File: config.mk
export PLATFORM = asap7
export DESIGN_NAME = fp_add_pipe
export DESIGN_NICKNAME = d
export VERILOG_FILES = /design/src/rtl/fp_add_pkg.sv /design/src/rtl/fp_add_pipe_lzc.sv /design/src/rtl/fp_add_pipe.sv
export SDC_FILE = /design/constraint.sdc
export NUM_CORES = 1
export LEC_CHECK = 0
export ABC_AREA = 1
export BUFFER_PORTS_ARGS = -buffer_cell BUFx4_ASAP7_75t_R
export CAP_MARGIN = 15
export CELL_PAD_IN_SITES_DETAIL_PLACEMENT = 1
export CELL_PAD_IN_SITES_GLOBAL_PLACEMENT = 1
export CORE_MARGIN = 2
export CORE_UTILIZATION = 45
export CORNER = TC
export DETAILED_ROUTE_END_ITERATION = 8
export GPL_TIMING_DRIVEN = 0
export PLACE_DENSITY = 0.84
export SLEW_MARGIN = 10
export SYNTH_ARGS = -nofsm -noshare
export SYNTH_HDL_FRONTEND = slang
export SYNTH_SLANG_ARGS = --single-unit
File: constraint.sdc
# times in ps, capacitances in fF
create_clock -name clk -period 870 [get_ports clk]
set_clock_uncertainty 15 [all_clocks]
set_input_delay 43.5 -clock clk [delete_from_list [all_inputs] [get_ports clk]]
set_output_delay 43.5 -clock clk [all_outputs]
set_load 2 [all_outputs]
File: src/rtl/fp_add_pkg.sv
`default_nettype none
//==============================================================================
// Module : fp_add_pkg
// Shared constants and helpers for the pipelined floating-point adder.
// Rev    : 1.0
//==============================================================================
package fp_add_pkg;

    // Bit positions inside the 4-bit exception flag vector
    localparam int FLAG_INVALID   = 3;
    localparam int FLAG_OVERFLOW  = 2;
    localparam int FLAG_UNDERFLOW = 1;
    localparam int FLAG_INEXACT   = 0;

    localparam logic [31:0] CANON_NAN_FP32 = 32'h7FC0_0000;

    function automatic int bias_of(input int exp_w);
        return (1 << (exp_w - 1)) - 1;
    endfunction

    function automatic int exp_max_of(input int exp_w);
        return (1 << exp_w) - 1;
    endfunction

    // Hidden bit + fraction + guard/round/sticky
    function automatic int xman_w_of(input int man_w);
        return man_w + 4;
    endfunction

endpackage : fp_add_pkg
`default_nettype wire

File: src/rtl/fp_add_pipe_lzc.sv
`default_nettype none
//==============================================================================
// Module : lzc
// Parametrised leading-zero counter; an all-zero input reports W.
// Rev    : 1.0
//==============================================================================
module lzc #(
    parameter int W  = 28,
    parameter int CW = $clog2(W + 1)
) (
    input  logic [W-1:0]  i_vec,
    output logic [CW-1:0] o_count
);

    // The highest set bit is the last one visited, so it wins
    always_comb begin
        o_count = CW'(W);
        for (int i = 0; i < W; i++) begin
            if (i_vec[i]) begin
                o_count = CW'(W - 1 - i);
            end
        end
    end

endmodule : lzc
`default_nettype wire

File: src/rtl/fp_add_pipe.sv
`default_nettype none
//==============================================================================
// Module : fp_add_pipe
// Three-stage IEEE-754-style adder/subtractor with RNE rounding and flags.
// Rev    : 1.0
//==============================================================================
module fp_add_pipe
    import fp_add_pkg::*;
#(
    parameter int EXP_W = 8,
    parameter int MAN_W = 23
) (
    input  logic                     clk,
    input  logic                     rst_n,
    input  logic                     in_valid,
    output logic                     in_ready,
    input  logic [EXP_W+MAN_W:0]     in_a,
    input  logic [EXP_W+MAN_W:0]     in_b,
    input  logic                     in_sub,
    output logic                     out_valid,
    input  logic                     out_ready,
    output logic [EXP_W+MAN_W:0]     out_result,
    output logic [3:0]               out_flags
);

    localparam int W   = 1 + EXP_W + MAN_W;
    localparam int XW  = xman_w_of(MAN_W);
    localparam int SW  = XW + 1;
    localparam int LZW = $clog2(SW + 1);
    localparam int EW  = EXP_W + 2;

    localparam logic [W-1:0]         CANON_NAN = {1'b0, {EXP_W{1'b1}}, 1'b1, {(MAN_W-1){1'b0}}};
    localparam logic [EXP_W-1:0]     D_MAX     = EXP_W'(MAN_W + 3);
    localparam logic signed [EW-1:0] EMAX_S    = EW'(exp_max_of(EXP_W));
    localparam logic signed [EW-1:0] EZERO_S   = '0;

    typedef struct packed {
        logic             special;
        logic [W-1:0]     spec_res;
        logic [3:0]       spec_flags;
        logic             sign;
        logic             eff_sub;
        logic [EXP_W-1:0] exp;
        logic [XW-1:0]    mx;
        logic [XW-1:0]    my;
    } s1_t;

    typedef struct packed {
        logic             special;
        logic [W-1:0]     spec_res;
        logic [3:0]       spec_flags;
        logic             sign;
        logic [EXP_W-1:0] exp;
        logic [SW-1:0]    mag;
        logic [LZW-1:0]   lz;
    } s2_t;

    s1_t            r_s1;
    s2_t            r_s2;
    logic           r_s1_valid;
    logic           r_s2_valid;
    logic           r_out_valid;
    logic [W-1:0]   r_out_result;
    logic [3:0]     r_out_flags;

    logic           w_advance;
    s1_t            w_s1;
    s2_t            w_s2;
    logic [W-1:0]   w_res;
    logic [3:0]     w_flags;

    assign w_advance  = !r_out_valid || out_ready;
    assign in_ready   = w_advance;
    assign out_valid  = r_out_valid;
    assign out_result = r_out_result;
    assign out_flags  = r_out_flags;

    //--------------------------------------------------------------------------
    // S1: decode, order by magnitude, align the smaller operand
    //--------------------------------------------------------------------------
    logic             w_sa, w_sb;
    logic [EXP_W-1:0] w_ea, w_eb, w_ex, w_ey, w_d;
    logic [MAN_W-1:0] w_fa, w_fb, w_fx, w_fy;
    logic             w_a_nan, w_b_nan, w_a_inf, w_b_inf, w_a_zero, w_b_zero;
    logic             w_swap;
    logic [XW-1:0]    w_ext_y, w_lost;

    assign w_sa     = in_a[W-1];
    assign w_sb     = in_b[W-1] ^ in_sub;
    assign w_ea     = in_a[W-2 -: EXP_W];
    assign w_eb     = in_b[W-2 -: EXP_W];
    assign w_fa     = in_a[MAN_W-1:0];
    assign w_fb     = in_b[MAN_W-1:0];
    assign w_a_nan  = (&w_ea) && (|w_fa);
    assign w_b_nan  = (&w_eb) && (|w_fb);
    assign w_a_inf  = (&w_ea) && !(|w_fa);
    assign w_b_inf  = (&w_eb) && !(|w_fb);
    assign w_a_zero = ~|w_ea;
    assign w_b_zero = ~|w_eb;
    assign w_swap   = {w_eb, w_fb} > {w_ea, w_fa};
    assign w_ex     = w_swap ? w_eb : w_ea;
    assign w_ey     = w_swap ? w_ea : w_eb;
    assign w_fx     = w_swap ? w_fb : w_fa;
    assign w_fy     = w_swap ? w_fa : w_fb;
    assign w_d      = w_ex - w_ey;
    assign w_ext_y  = {1'b1, w_fy, 3'b000};
    assign w_lost   = w_ext_y & ~({XW{1'b1}} << w_d);

    always_comb begin
        w_s1            = '0;
        w_s1.sign       = w_swap ? w_sb : w_sa;
        w_s1.eff_sub    = w_sa ^ w_sb;
        w_s1.exp        = w_ex;
        w_s1.mx         = {1'b1, w_fx, 3'b000};
        if (w_d >= D_MAX) begin
            w_s1.my = {{(XW-1){1'b0}}, 1'b1};
        end else begin
            w_s1.my = (w_ext_y >> w_d) | {{(XW-1){1'b0}}, |w_lost};
        end

        // Specials bypass the arithmetic path and ride along to S3
        if (w_a_nan || w_b_nan) begin
            w_s1.special  = 1'b1;
            w_s1.spec_res = CANON_NAN;
        end else if (w_a_inf && w_b_inf) begin
            w_s1.special = 1'b1;
            if (w_sa != w_sb) begin
                w_s1.spec_res                 = CANON_NAN;
                w_s1.spec_flags[FLAG_INVALID] = 1'b1;
            end else begin
                w_s1.spec_res = {w_sa, {EXP_W{1'b1}}, {MAN_W{1'b0}}};
            end
        end else if (w_a_inf) begin
            w_s1.special  = 1'b1;
            w_s1.spec_res = {w_sa, {EXP_W{1'b1}}, {MAN_W{1'b0}}};
        end else if (w_b_inf) begin
            w_s1.special  = 1'b1;
            w_s1.spec_res = {w_sb, {EXP_W{1'b1}}, {MAN_W{1'b0}}};
        end else if (w_a_zero && w_b_zero) begin
            w_s1.special  = 1'b1;
            w_s1.spec_res = {w_sa & w_sb, {(W-1){1'b0}}};
        end else if (w_a_zero) begin
            w_s1.special  = 1'b1;
            w_s1.spec_res = {w_sb, w_eb, w_fb};
        end else if (w_b_zero) begin
            w_s1.special  = 1'b1;
            w_s1.spec_res = in_a;
        end
    end

    //--------------------------------------------------------------------------
    // S2: magnitude add/subtract and leading-zero count
    //--------------------------------------------------------------------------
    logic [SW-1:0]  w_mag;
    logic [LZW-1:0] w_lz;

    assign w_mag = r_s1.eff_sub ? ({1'b0, r_s1.mx} - {1'b0, r_s1.my})
                                : ({1'b0, r_s1.mx} + {1'b0, r_s1.my});

    lzc #(
        .W (SW)
    ) u_lzc (
        .i_vec   (w_mag),
        .o_count (w_lz)
    );

    always_comb begin
        w_s2            = '0;
        w_s2.special    = r_s1.special;
        w_s2.spec_res   = r_s1.spec_res;
        w_s2.spec_flags = r_s1.spec_flags;
        w_s2.sign       = r_s1.sign;
        w_s2.exp        = r_s1.exp;
        w_s2.mag        = w_mag;
        w_s2.lz         = w_lz;
    end

    //--------------------------------------------------------------------------
    // S3: normalise, round to nearest even, range check, pack
    //--------------------------------------------------------------------------
    logic                 w_carry, w_g, w_r, w_s, w_up, w_inexact;
    logic [LZW-1:0]       w_lsh;
    logic [XW-1:0]        w_norm;
    logic [MAN_W+1:0]     w_man;
    logic [MAN_W-1:0]     w_frac;
    logic signed [EW-1:0] w_e, w_er;

    assign w_carry = r_s2.mag[SW-1];
    // Leading one belongs one below the carry position
    assign w_lsh   = r_s2.lz - LZW'(1);

    always_comb begin
        if (w_carry) begin
            w_norm = {r_s2.mag[SW-1:2], |r_s2.mag[1:0]};
            w_e    = EW'(r_s2.exp) + EW'(1);
        end else begin
            w_norm = XW'(r_s2.mag << w_lsh);
            w_e    = EW'(r_s2.exp) - EW'(w_lsh);
        end
    end

    assign w_g       = w_norm[2];
    assign w_r       = w_norm[1];
    assign w_s       = w_norm[0];
    assign w_inexact = w_g || w_r || w_s;
    assign w_up      = w_g && (w_r || w_s || w_norm[3]);
    assign w_man     = {1'b0, w_norm[XW-1:3]} + {{(MAN_W+1){1'b0}}, w_up};
    assign w_er      = w_man[MAN_W+1] ? (w_e + EW'(1)) : w_e;
    assign w_frac    = w_man[MAN_W+1] ? w_man[MAN_W:1] : w_man[MAN_W-1:0];

    always_comb begin
        w_res   = '0;
        w_flags = '0;
        if (r_s2.special) begin
            w_res   = r_s2.spec_res;
            w_flags = r_s2.spec_flags;
        end else if (~|r_s2.mag) begin
            w_res = '0;
        end else if (w_er >= EMAX_S) begin
            w_res                   = {r_s2.sign, {EXP_W{1'b1}}, {MAN_W{1'b0}}};
            w_flags[FLAG_OVERFLOW]  = 1'b1;
            w_flags[FLAG_INEXACT]   = 1'b1;
        end else if (w_er <= EZERO_S) begin
            w_res                   = {r_s2.sign, {(W-1){1'b0}}};
            w_flags[FLAG_UNDERFLOW] = 1'b1;
            w_flags[FLAG_INEXACT]   = 1'b1;
        end else begin
            w_res                   = {r_s2.sign, w_er[EXP_W-1:0], w_frac};
            w_flags[FLAG_INEXACT]   = w_inexact;
        end
    end

    //--------------------------------------------------------------------------
    // Pipeline registers: everything moves together or holds together
    //--------------------------------------------------------------------------
    always_ff @(posedge clk or negedge rst_n) begin
        if (!rst_n) begin
            r_s1_valid   <= 1'b0;
            r_s2_valid   <= 1'b0;
            r_out_valid  <= 1'b0;
            r_s1         <= '0;
            r_s2         <= '0;
            r_out_result <= '0;
            r_out_flags  <= '0;
        end else if (w_advance) begin
            r_s1_valid   <= in_valid;
            r_s2_valid   <= r_s1_valid;
            r_out_valid  <= r_s2_valid;
            r_s1         <= w_s1;
            r_s2         <= w_s2;
            r_out_result <= w_res;
            r_out_flags  <= w_flags;
        end
    end

endmodule : fp_add_pipe
`default_nettype wire

==> impl_summary.md, run 1 <==
Status
The flow ran to the end, and the final reports show no timing, DRC or antenna violations.

Worst setup path
The endpoint arrival time on the critical path is 842 ps. The launch instance of the worst register-to-register path is r_s2[1]. The type of destination of the critical path is a flip-flop. The worst setup path is of the flip-flop to flip-flop kind.

The launching instance or port of the critical path is r_s2[1]. The number of cells on the worst reg-to-reg path is 26. The largest fanout on the critical path is 10. The data required time at the worst endpoint is 918 ps. The launching element type of the critical path is a flip-flop.

Power and ir drop
The leakage dissipation is 245 nW. Dividing total power by cell area gives a power density of 7010 mW/mm2. The maximum resistive drop on vdd is 2780 uV.

Floorplanning
The placeable core region is 689 um2. The starting density of the core is 45.4%. The die extent in x is 30.4 um.

The count of standard-cell rows is 97. The floorplan step defined a die boundary enclosing 921 um2. The count of pins on the block boundary is 107. From bottom edge to top edge, the die measures 30.4 um.

Final layout
In the final layout, the share of cells above drive strength 1 is 22.7%. The commonest non-fill, non-tap cell in the layout is NOR2x1. Once layout is complete, the cells apart from fillers number 3348. The top cell types in the final layout, fill and taps aside, are NOR2x1 (414), INVx1 (366), AO21x1 (323).

After filler insertion, the fill cell instance count of the layout stands at 5127. The number of antenna diodes in the final layout is 0. In the final layout, the multi-input gates occupy 204 um2.

The area taken by flip-flops and latches is 79.6 um2. The net count of the finished layout is 3170. From synthesis to final layout, the design area changed by 11.6%.

CTS
The number of gates resized after CTS was 0. Once the clock tree was built, the setup fixing pass inserted 0 buffers. After clock tree synthesis, the clock-pin slew on the worst setup and hold paths is 17 ps. The number of buffers on the longest clock path is 3. The clock insertion delay at the later pin of the skew report is 85 ps.

Counting the buffers created by CTS gives 14. The TritonCTS clock tree is done. The number of sinks driven by the clock tree is 210. The tree is rooted in a BUFx8. The H-tree depth is 1.

Global routing
The wire length of the first global-routing pass is 13700 um. The via count of the first global-routing pass is 23714. The overall track demand over capacity in global routing is 11.6%. The total overflow left after global routing is 0. The maximum number of pins on one net before global-route repair is 58.

Yosys
In this run, distinct cell masters in the synthesized netlist total 50. After synthesis the netlist holds a flip-flop and latch count of 210. The commonest register cell after synthesis is DFFASRHQNx1.

Yosys attributes the largest share of cell area to DFFASRHQNx1 (25%), NOR2x1 (12%), AO21x1 (9.0%), AOI21x1 (7.3%), NAND2x1 (7.2%). The synthesized design devotes to its leading area cell type 25.5% of total area. Averaged over all synthesized cells, the footprint is 0.115 um2. For this run, asynchronously set or reset flops after synthesis account for 100%. The cell count after synthesis came out at 2722. The total of warnings raised by yosys is 1. DFFASRHQNx1 takes more of the synthesized area than any other cell. The area of the mapped netlist is 312 um2. The share of the yosys chip area belonging to registers is 25.5%.

STA
Setup repair after global routing left no endpoint under its margin. The smallest clock period supported by the final layout is computed as 794 ps. Based on the critical path, the design can be clocked at up to 1.26 GHz.

The smallest setup slack after layout is 75.7 ps. The worst pin sits at a relative slew slack of 35.3%. In the final timing run, aggregate negative setup slack is 0 ps. The final hold violation count was 0. The worst-margin pin slew is 207 ps. The count of final max-slew check failures came to 0. Of the available clock period, the critical path in the final layout requires 91.3%.

The final count of negative-setup-slack endpoints is 0. The hold slack is 3.53 ps.

Route
The number of search-and-repair iterations in the first detailed-routing pass is 4. After the first detailed-routing iteration, the DRC count stood at 544. The routed design has 9170 um of wire. In this run the remaining antenna-violating nets after routing total 0. The routed layout has 25664 vias. The post-detailed-route wirelength per cell is 2.74 um. In the routed design, unresolved DRC markers number 0. After detailed routing, the number of vias per cell comes to 7.67.

Hold path
The worst hold path begins at in_b[11]. The hold path depth is 3. The min-delay analysis places its worst path in the category primary input to flip-flop.

Placed design
The quantity of I/O buffers inserted on ports is 82. After detailed placement, the design holds a cell count of 3259. The worst slack at placement is 88.2 ps. At the end of routability-driven placement, the weighted congestion stood at 0.675. The placed wire-length estimate after detailed placement is 7610 um.

Run
The max-cap check violation count is 0.
repair_timing:
action,4_1_cts,5_1_grt
hold buffers,65,0
setup endpoints to repair,0,0
hold endpoints to repair,81,0
per-stage QoR:
step	area, um2	power, mW	util (%)
after floorplan	322	1.91	-
after global placement	337	2.17	48.9
after detailed placement	338	2.20	49.1
after CTS	349	2.44	50.6
after global routing	349	2.53	50.6
final	349	2.44	50.6
area by class of cell:
| class | count | share of cell area [%] |
|---|---|---|
| tie | 210 | 2.63 |
| buffer | 150 | 3.62 |
| clock buffer | 18 | 1.38 |
| multi-input combinational | 1987 | 58.4 |
| inverter | 374 | 4.75 |
| sequential | 210 | 22.8 |
| timing repair buffer | 150 | 4.15 |
| tap | 243 | 2.03 |
| clock inverter | 6 | 0.238 |
where the power goes:
part	total [mW]	internal (mW)	switching, mW	leakage [nW]
sequential	0.438	0.349	0.0891	34.2
combinational	1.78	0.725	1.05	203
clock	0.230	0.120	0.110	8.25
total	2.44	1.19	1.25	245
registers in the layout (all words and copies together), names as in the netlist:
| register | flops |
|---|---|
| out_result | 32 |
| r_s1 | 95 |
| r_s2 | 76 |
| out_valid | 1 |
| r_s1_valid | 1 |
| out_flags | 4 |
| r_s2_valid | 1 |
layer usage:
layer  global-route usage, %  up-vias  routed length, um
M7                     0.313        -                 28
M6                   0.00653        6                  1
M5                      2.10        7                233
M4                      2.26      167                997
M3                      25.4     1667               4750
M2                      25.9    14370               3160
M1                         -     9447                  -
final timing paths:
path / endpoint / slack, ps
min: r_s1[79] / 4
max reg2reg: out_result[5] / 76
max in group asynchronous: out_result[19] / 699
min reg2reg: r_s2[68] / 43
min in group asynchronous: r_s2[25] / 6
max: out_result[5] / 76
synth_stat cells, types with 11 or more instances:
master	number
OR3x1	39
AND2x2	157
INVx1	366
BUFx3	18
BUFx6f	11
NAND2x1	257
OAI21x1	161
XNOR2x2	32
XOR2x2	60
BUFx2	113
NAND3x1	12
DFFASRHQNx1	210
AND4x1	14
AOI21x1	196
AO22x1	34
AO21x1	323
NOR2x1	414
OA21x2	74
AND5x1	11
AOI22x1	31
AND3x1	41
OR2x2	12
AO32x1	39
worst max-delay path, stage by stage, from the launching register on:
cell,delay (ps)
DFFASRHQNx1,86
INVx2,27
NOR2x2,23
NOR2x2,31
BUFx6f,32
BUFx4f,30
FAx1,27
INVx1,19
FAx1,24
INVx1,18
FAx1,32
FAx1,40
NOR2x1,24
NOR2x1,16
XOR2x2,34
INVx1,17
AND4x1,25
INVx1,17
NOR3x2,23
NAND2x1,22
INVx1,12
NOR2x1,25
INVx1,40
BUFx4,54
AOI21x1,23
NAND2x1,14
AOI21x1,13
cell families after synthesis:
family | Yosys count | synth area share, %
flip-flops | 210 | 25.5
buffers and inverters | 524 | 9.34
AO/OA/AOI/OAI | 897 | 31.0
AND/OR/NAND/NOR | 993 | 29.1
adder cells (fa/ha/maj) | 5 | 0.303
other | 1 | 0.0140
XOR/XNOR | 92 | 4.72
(Power assumes the default switching activity.)
==> inputs of run 2 (changes only) <==
CORE_ASPECT_RATIO = 0.9   (was default)
==> run 2 against run 1 <==
Compared with the run above:
- sequential share of layout area is 0.085 points higher
- critical path depth did not move
- largest cell class unchanged
- worst setup slack gained 9.3 ps
- register-to-register slack better by 9 ps
- largest power group unchanged
- combinational power about the same
==> impl_summary.md, run 2 (synthesized netlist as in run 1, its figures left out) <==
CTS
The CTS buffer count came to 14 (unchanged). The number of sinks driven by the clock tree is 210 (unchanged). The total of hold buffers inserted after clock tree synthesis came to 53 (was 65). The H-tree depth came to 1 (unchanged). The CTS clock-pin slew for the worst setup and hold paths is 18 ps (was 17 ps). The number of buffers on the longest clock path was 3 (unchanged).

The setup fix buffers added after clock tree synthesis was 0 (unchanged). The TritonCTS clock tree is done (unchanged). The root buffer cell is BUFx8 (unchanged).

The quantity of gates resized following cts is 0 (unchanged). The clock insertion delay at the later pin of the skew report is 84 ps (was 85 ps).

Global routing
The most congested layer reported by global routing is M2 (unchanged). The global routing M3 resource utilization came to 25.0% (was 25.4%). The global-route congestion overflow total was 0 (unchanged). The overall track demand over capacity in global routing is 11.7% (was 11.6%). The M4 routing resource usage after global routing is 2.45% (was 2.26%).

The maximum number of pins on one net before global-route repair is 75 (was 58). The wire length of the first global-routing pass came to 13700 um (about the same). The global routing usage on M2 is 27.3% (was 25.9%).

The via count of the first global-routing pass is 23695 (was 23714).

Worst setup path
The launch instance of the worst register-to-register path is r_s2[1] (unchanged). The cell family with the largest share of critical-path delay was buffers and inverters (unchanged). The launching instance or port of the critical path is r_s2[1] (unchanged). The minimum setup slack among reg-to-reg paths is 85 ps (was 76 ps). The data required time at the worst endpoint is 916 ps (was 918 ps).

The largest fanout on the critical path is 10 (unchanged). The capturing point of the worst reg2reg path is out_result[19] (was out_result[5]). The launching element type of the critical path is a flip-flop (unchanged). The cell at the slowest stage of the critical path is DFFASRHQNx1 (unchanged). The classification of the worst setup path is flip-flop to flip-flop (unchanged). The termination of the worst setup path was out_result[19] (was out_result[5]). The cell depth of the worst setup path is 26 (unchanged).

The cell occurring most often along the worst timing path is INVx1 (unchanged). The endpoint arrival time on the critical path is 831 ps (was 842 ps). The type of destination of the critical path is a flip-flop (unchanged).

The combined buffer and inverter count along the critical path is 9 (was 10). The number of cells on the worst reg-to-reg path came to 26 (unchanged). The delay of the slowest critical-path stage is 87 ps (was 86 ps).

Final layout
The net count of the finished layout is 3159 (was 3170). The non-filler instance count after layout came to 3322 (was 3348). The post-synthesis to final-layout area growth was 11.2% (was 11.6%). The number of inserted diodes came to 0 (unchanged). The commonest non-fill, non-tap cell in the layout is NOR2x1 (unchanged). Leading cell types in the layout, fill and taps excluded: NOR2x1 (414), INVx1 (366), AO21x1 (323) (unchanged). The register bank with the most flops is r_s1 (unchanged). The ratio of cells with drive above 1 in the final layout came to 22.5% (was 22.7%).

The number of flip-flops under the largest register name came to 95 (unchanged).

Power and ir drop
The power density over cell area was 7030 mW/mm2 (was 7010 mW/mm2). The leakage dissipation is 244 nW (was 245 nW). The maximum resistive drop on vdd is 2300 uV (was 2780 uV).

Floorplanning
The count of pins on the block boundary is 107 (unchanged). The starting density of the core is 45.9% (was 45.4%). The die extent in x came to 31.8 um (was 30.4 um). The die footprint is 922 um2 (was 921 um2).

The placeable core region is 681 um2 (was 689 um2). The count of standard-cell rows was 91 (was 97). The height of the chip is 29.0 um (was 30.4 um).

Route
The post-detailed-route wirelength per cell is 2.78 um (was 2.74 um). The total vias in the final route is 25708 (was 25664). The detailed-routed wire length on M3 was 4640 um (was 4750 um). The M4 wire length is 1100 um (was 997 um).

The number of search-and-repair iterations in the first detailed-routing pass was 4 (unchanged). The sum of routed wire length over all layers is 9230 um (was 9170 um). The count of nets left with antenna violations after detail routing came to 0 (unchanged). The routed length on M2 is 3260 um (was 3160 um).

The number of DRC markers after the initial detailed-route iteration is 511 (was 544). The number of DRC violations after detailed routing is 0 (unchanged). The mean number of vias per cell is 7.74 (was 7.67).

STA
The final hold violation count was 0 (unchanged). The maximum achievable frequency is 1.27 GHz (was 1.26 GHz). The final clock period utilization by the worst path is 90.2% (was 91.3%). The setup total negative slack is 0 ps (unchanged). The worst-margin pin slew is 154 ps (was 207 ps). Unrepaired setup endpoints after global routing: no (unchanged).

The final count of negative-setup-slack endpoints is 0 (unchanged). The count of final max-slew check failures is 0 (unchanged). The post-layout minimum cycle time is 785 ps (was 794 ps). The normalized max-slew margin was 52.0% (was 35.3%).

Placed design
The global placer's final weighted congestion is 0.620 (was 0.675). The quantity of I/O buffers inserted on ports came to 82 (unchanged). The placed wire-length estimate after detailed placement came to 7670 um (was 7610 um).

The instance count after placement with tap cells included came to 3244 (was 3259).

Hold path
The hold path depth is 3 (unchanged). The worst hold path class was primary input to flip-flop (unchanged).

Run
The max-cap check violation count was 0 (unchanged).

Status
Run status: completed (unchanged).
run 2: worst min path at each step:
| stage | startpoint | to | slack [ps] |
|---|---|---|---|
| after global routing | in_b[18] | r_s1[86] | 0.3 |
| after CTS | in_b[0] | r_s1[68] | 0.1 |
| after global placement | r_s2[68] | r_s2[68] | 41 |
| after detailed placement | rst_n | r_s1[48] | 21 |
| final | in_b[14] | r_s1[82] | 3 |
| after floorplan | rst_n | out_flags[0] | 7 |
run 2: report_power, final:
part | switching, mW | internal [mW]
clock network | 0.106 | 0.121
registers | 0.0896 | 0.349
logic | 1.05 | 0.724
total | 1.25 | 1.19
run 2: worst register-to-register path, stage by stage, from the launching register on:
cell         delay [ps]
DFFASRHQNx1          87
INVx2                31
NOR2x2               23
NOR2x2               31
BUFx6f               32
BUFx4f               32
FAx1                 27
INVx1                19
FAx1                 19
INVx1                19
FAx1                 25
FAx1                 44
NOR2x1               29
NOR2x1               16
XOR2x2               28
INVx1                20
AND4x1               40
INVx1                18
NOR3x2               20
NAND2x1              17
XOR2x2               38
INVx1                20
OAI21x1              32
BUFx6f               36
AOI21x1              19
NAND2x1              13
AOI21x1              13
run 2: layout make-up:
type	instances	area, um2
clock buffers	20	4.94
fillers	5078	333
tie cells	210	9.19
repair buffers	139	13.7
plain buffers	150	12.6
multi-input cells	1987	204
inverters	374	16.6
flip-flops and latches	210	79.6
clock inverters	4	0.656
well taps	228	6.65
run 2: layer usage:
layer / vias to the layer above / part of all wire [%]
M1: 9425 / -
M7: - / 0
M5: 2 / 2.5
M6: 2 / 0
M3: 1688 / 50
M4: 161 / 12
M2: 14430 / 35
run 2: through the flow:
| step | hold WS [ps] | utilization [%] | cell area [um2] | power [mW] | setup slack, ps |
|---|---|---|---|---|---|
| 2_1_floorplan | 7.34 | - | 322 | 1.91 | 153 |
| 4_1_cts | 0.108 | 51.1 | 347 | 2.43 | 88.3 |
| 3_3_place_gp | 41.4 | 49.5 | 337 | 2.17 | 103 |
| 5_1_grt | 0.279 | 51.1 | 348 | 2.53 | 57.6 |
| 6_report | 2.51 | 51.1 | 348 | 2.44 | 85.0 |
| 3_5_place_dp | 20.9 | 49.7 | 338 | 2.20 | 91.9 |
==> inputs of run 3 (changes only) <==
ABC_CLOCK_PERIOD_IN_PS = 870   (was default)
HOLD_SLACK_MARGIN = 2.0   (was default)
SYNTH_HIERARCHICAL = 1   (was default)
SYNTH_MINIMUM_KEEP_SIZE = 0   (was default)
==> run 3 against run 2 <==
Compared with the run above:
- die area is 0.92% lower
- first-iteration DRC count is 2.5% lower
- largest cell class unchanged
- global-route usage is 0.099 points higher
==> impl_summary.md, run 3 <==
Hold path
The worst hold path class is primary input to flip-flop (unchanged). The hold path depth is 4 (was 3). The startpoint of the most critical hold path is in_b[15] (was in_b[14]).

The end point of the most critical hold path is r_s1[45] (was r_s1[82]).

Yosys
The distinct cell type count after synthesis is 48 (was 50). The most repeated cell in the gate-level netlist after synthesis was INVx1 (was NOR2x1). The dominant cell type by area after synthesis was DFFASRHQNx1 (unchanged).

The share of the yosys chip area belonging to registers is 25.7% (was 25.5%). The gate count of the mapped netlist is 2634 (was 2722). The post-synthesis area per instance is 0.117 um2 (was 0.115 um2). The total of warnings raised by yosys was 33 (was 1). The commonest register cell after synthesis is DFFASRHQNx1 (unchanged).

The share of synthesized flip-flops with an asynchronous set or reset was 100% (unchanged). The area of the mapped netlist is 309 um2 (was 312 um2). The total of flip-flops plus latches after synthesis is 210 (unchanged). Most frequent cells after synthesis: INVx1 (347), NOR2x1 (328), AO21x1 (314), NAND2x1 (268), DFFASRHQNx1 (210) (was NOR2x1 (414), INVx1 (366), AO21x1 (323), NAND2x1 (257), DFFASRHQNx1 (210)). Top area cells in the synthesized netlist: DFFASRHQNx1 (26%), NOR2x1 (9.3%), AO21x1 (8.9%), NAND2x1 (7.6%), OAI21x1 (7.1%) (was DFFASRHQNx1 (25%), NOR2x1 (12%), AO21x1 (9.0%), AOI21x1 (7.3%), NAND2x1 (7.2%)). The share of the synthesized area in the top cell type is 25.7% (was 25.5%).

Power and ir drop
The leakage dissipation was 247 nW (was 244 nW). The power density over cell area is 6360 mW/mm2 (was 7030 mW/mm2). The maximum resistive drop on vdd is 2320 uV (was 2300 uV).

Worst setup path
The largest fanout on the critical path came to 10 (unchanged). The type of destination of the critical path is a flip-flop (unchanged). The minimum setup slack among reg-to-reg paths is 102 ps (was 85 ps). The endpoint arrival time on the critical path is 828 ps (was 831 ps). The launch instance of the worst register-to-register path is r_s2[1] (unchanged).

The data required time at the worst endpoint is 931 ps (was 916 ps). The number of cells on the worst reg-to-reg path is 25 (was 26). The classification of the worst setup path is flip-flop to flip-flop (unchanged). The launching instance or port of the critical path was r_s2[1] (unchanged). The capturing point of the worst reg2reg path is out_result[13] (was out_result[19]).

The launching element type of the critical path is a flip-flop (unchanged).

Global routing
The via count of the first global-routing pass is 23077 (was 23695). The global routing M3 resource utilization is 25.0% (about the same). The maximum number of pins on one net before global-route repair is 95 (was 75). The wire length of the first global-routing pass is 13700 um (about the same).

The M4 routing resource usage after global routing is 2.24% (was 2.45%). The overall track demand over capacity in global routing is 11.8% (was 11.7%). The global-route congestion overflow total is 0 (unchanged). The global routing usage on M2 is 27.7% (was 27.3%).

The most congested layer reported by global routing is M2 (unchanged).

Floorplanning
The die extent in x was 31.6 um (was 31.8 um). The die footprint is 913 um2 (was 922 um2). The height of the chip is 28.9 um (was 29.0 um). The starting density of the core is 45.7% (was 45.9%). The count of standard-cell rows was 91 (unchanged).

The count of pins on the block boundary came to 107 (unchanged). The placeable core region is 677 um2 (was 681 um2).

Route
The number of search-and-repair iterations in the first detailed-routing pass is 4 (unchanged). The sum of routed wire length over all layers is 9210 um (was 9230 um). The number of DRC markers after the initial detailed-route iteration is 498 (was 511).

The count of nets left with antenna violations after detail routing is 0 (unchanged). The total vias in the final route was 25295 (was 25708). The mean number of vias per cell is 7.81 (was 7.74). The post-detailed-route wirelength per cell is 2.85 um (was 2.78 um). The number of DRC violations after detailed routing came to 0 (unchanged).

Placed design
The quantity of I/O buffers inserted on ports is 87 (was 82). The instance count after placement with tap cells included is 3160 (was 3244). The global placer's final weighted congestion is 0.654 (was 0.620). The placed wire-length estimate after detailed placement was 7660 um (was 7670 um).

STA
The final hold violation count is 0 (unchanged). Unrepaired setup endpoints after global routing: no (unchanged). The final clock period utilization by the worst path came to 88.3% (was 90.2%). The worst-margin pin slew is 150 ps (was 154 ps). The maximum achievable frequency is 1.30 GHz (was 1.27 GHz).

The final count of negative-setup-slack endpoints is 0 (unchanged). The normalized max-slew margin is 53.0% (was 52.0%). The setup total negative slack is 0 ps (unchanged). The post-layout minimum cycle time came to 768 ps (was 785 ps).

The count of final max-slew check failures is 0 (unchanged).

CTS
The clock insertion delay at the later pin of the skew report is 86 ps (was 84 ps). The root buffer cell is BUFx8 (unchanged). The H-tree depth is 1 (unchanged). The number of buffers on the longest clock path is 3 (unchanged). The CTS buffer count is 15 (was 14). The number of sinks driven by the clock tree came to 210 (unchanged). The TritonCTS clock tree is done (unchanged). The setup fix buffers added after clock tree synthesis came to 0 (unchanged). The CTS clock-pin slew for the worst setup and hold paths is 14 ps (was 18 ps).

Status
Run status: completed (unchanged).

Final layout
The core occupancy in the finished layout is 50.9% (was 51.1%). The post-synthesis to final-layout area growth is 11.3% (was 11.2%). The number of flip-flops under the largest register name is 95 (unchanged). The ratio of cells with drive above 1 in the final layout is 23.8% (was 22.5%).

The number of inserted diodes came to 0 (unchanged). The register bank with the most flops is r_s1 (unchanged). The net count of the finished layout is 3078 (was 3159). The commonest non-fill, non-tap cell in the layout is INVx1 (was NOR2x1).

The non-filler instance count after layout is 3237 (was 3322). Leading cell types in the layout, fill and taps excluded: INVx1 (347), NOR2x1 (328), AO21x1 (314) (was NOR2x1 (414), INVx1 (366), AO21x1 (323)).

Run
The max-cap check violation count is 0 (unchanged).
[run 3: cell count changes in the layout (fill, tap and decap cells not counted), sizes merged, moves of 10 or more]
cell | previous run | this run
OR3 | 39 | 16
NOR2 | 422 | 335
BUF | 309 | 296
AO32 | 39 | 21
NAND2 | 264 | 274
NAND3 | 15 | 37
OAI22 | 7 | 21
AOI21 | 196 | 164
OAI21 | 161 | 188
AND3 | 41 | 60
[run 3: critical path, stage by stage, from the launching register on]
cell         delay [ps]
DFFASRHQNx1          88
INVx2                27
NOR2x2               21
NOR2x2               17
BUFx6f               27
BUFx12f              24
FAx1                 24
INVx1                18
FAx1                 24
INVx1                19
FAx1                 30
FAx1                 34
AND2x2               29
AO21x1               23
XOR2x2               30
INVx1                14
AND3x1               33
AND4x1               44
XNOR2x2              41
NOR2x1               13
NAND2x1              11
AOI21x1              44
INVx4                27
BUFx12f              31
NAND3x2              21
AOI21x1              12
[run 3: kinds of logic (layout without fill, tap and decap cells)]
family	after synthesis	count (layout)	synth area share (%)
and+or+nand+nor	931	931	28.5
AOI/OAI and AO/OA	878	878	30.6
buffers and inverters	499	665	9.04
DFF	210	210	25.7
xor gates and xnor gates	104	104	5.41
adders and majority gates	11	11	0.632
other	1	210	0.0141
[run 3: timing repair]
item | in CTS | in global routing
hold endpoints to repair | 90 | 0
hold buffers | 53 | 0
endpoints found under the setup margin | 0 | 0
[run 3: area by class of cell]
| cell class | count | area [um2] |
|---|---|---|
| Sequential cell | 210 | 79.6 |
| Multi-Input combinational cell | 1924 | 202 |
| Clock buffer | 18 | 4.86 |
| Inverter | 363 | 16.2 |
| Tap cell | 228 | 6.65 |
| Fill cell | 4886 | 332 |
| Timing Repair Buffer | 142 | 13.8 |
| Tie cell | 210 | 9.19 |
| Buffer | 136 | 11.7 |
| Clock inverter | 6 | 0.583 |
[run 3: per-stage QoR]
stage | instance area, um2 | setup slack, ps | total power [mW] | hold WS (ps)
floorplan | 318 | 180 | 1.69 | 7.34
global placement | 334 | 127 | 1.92 | 41.8
detailed placement | 335 | 116 | 1.95 | 39.7
CTS | 344 | 110 | 2.18 | 2.61
global route | 344 | 82.0 | 2.27 | 3.86
finish | 344 | 102 | 2.19 | 6.37
[run 3: per-layer routing]
layer | vias to the layer above | wire, um
M7 | - | 0
M6 | 0 | 0
M5 | 0 | 267
M4 | 167 | 998
M3 | 1686 | 4600
M2 | 14292 | 3350
M1 | 9150 | -
[run 3: how the worst max path moves through the flow]
| stage | end | slack (ps) |
|---|---|---|
| after global placement | out_result[25] | 127 |
| after detailed placement | out_result[29] | 116 |
| after CTS | out_result[19] | 110 |
| final | out_result[13] | 102 |
| after floorplan | out_result[25] | 180 |
| after global routing | out_result[13] | 82 |
[run 3: where the power goes]
group	switching (mW)	leakage, nW	total, mW	internal, mW
logic	0.889	204	1.53	0.641
clock network	0.109	8.25	0.230	0.121
registers	0.0857	34.1	0.428	0.343
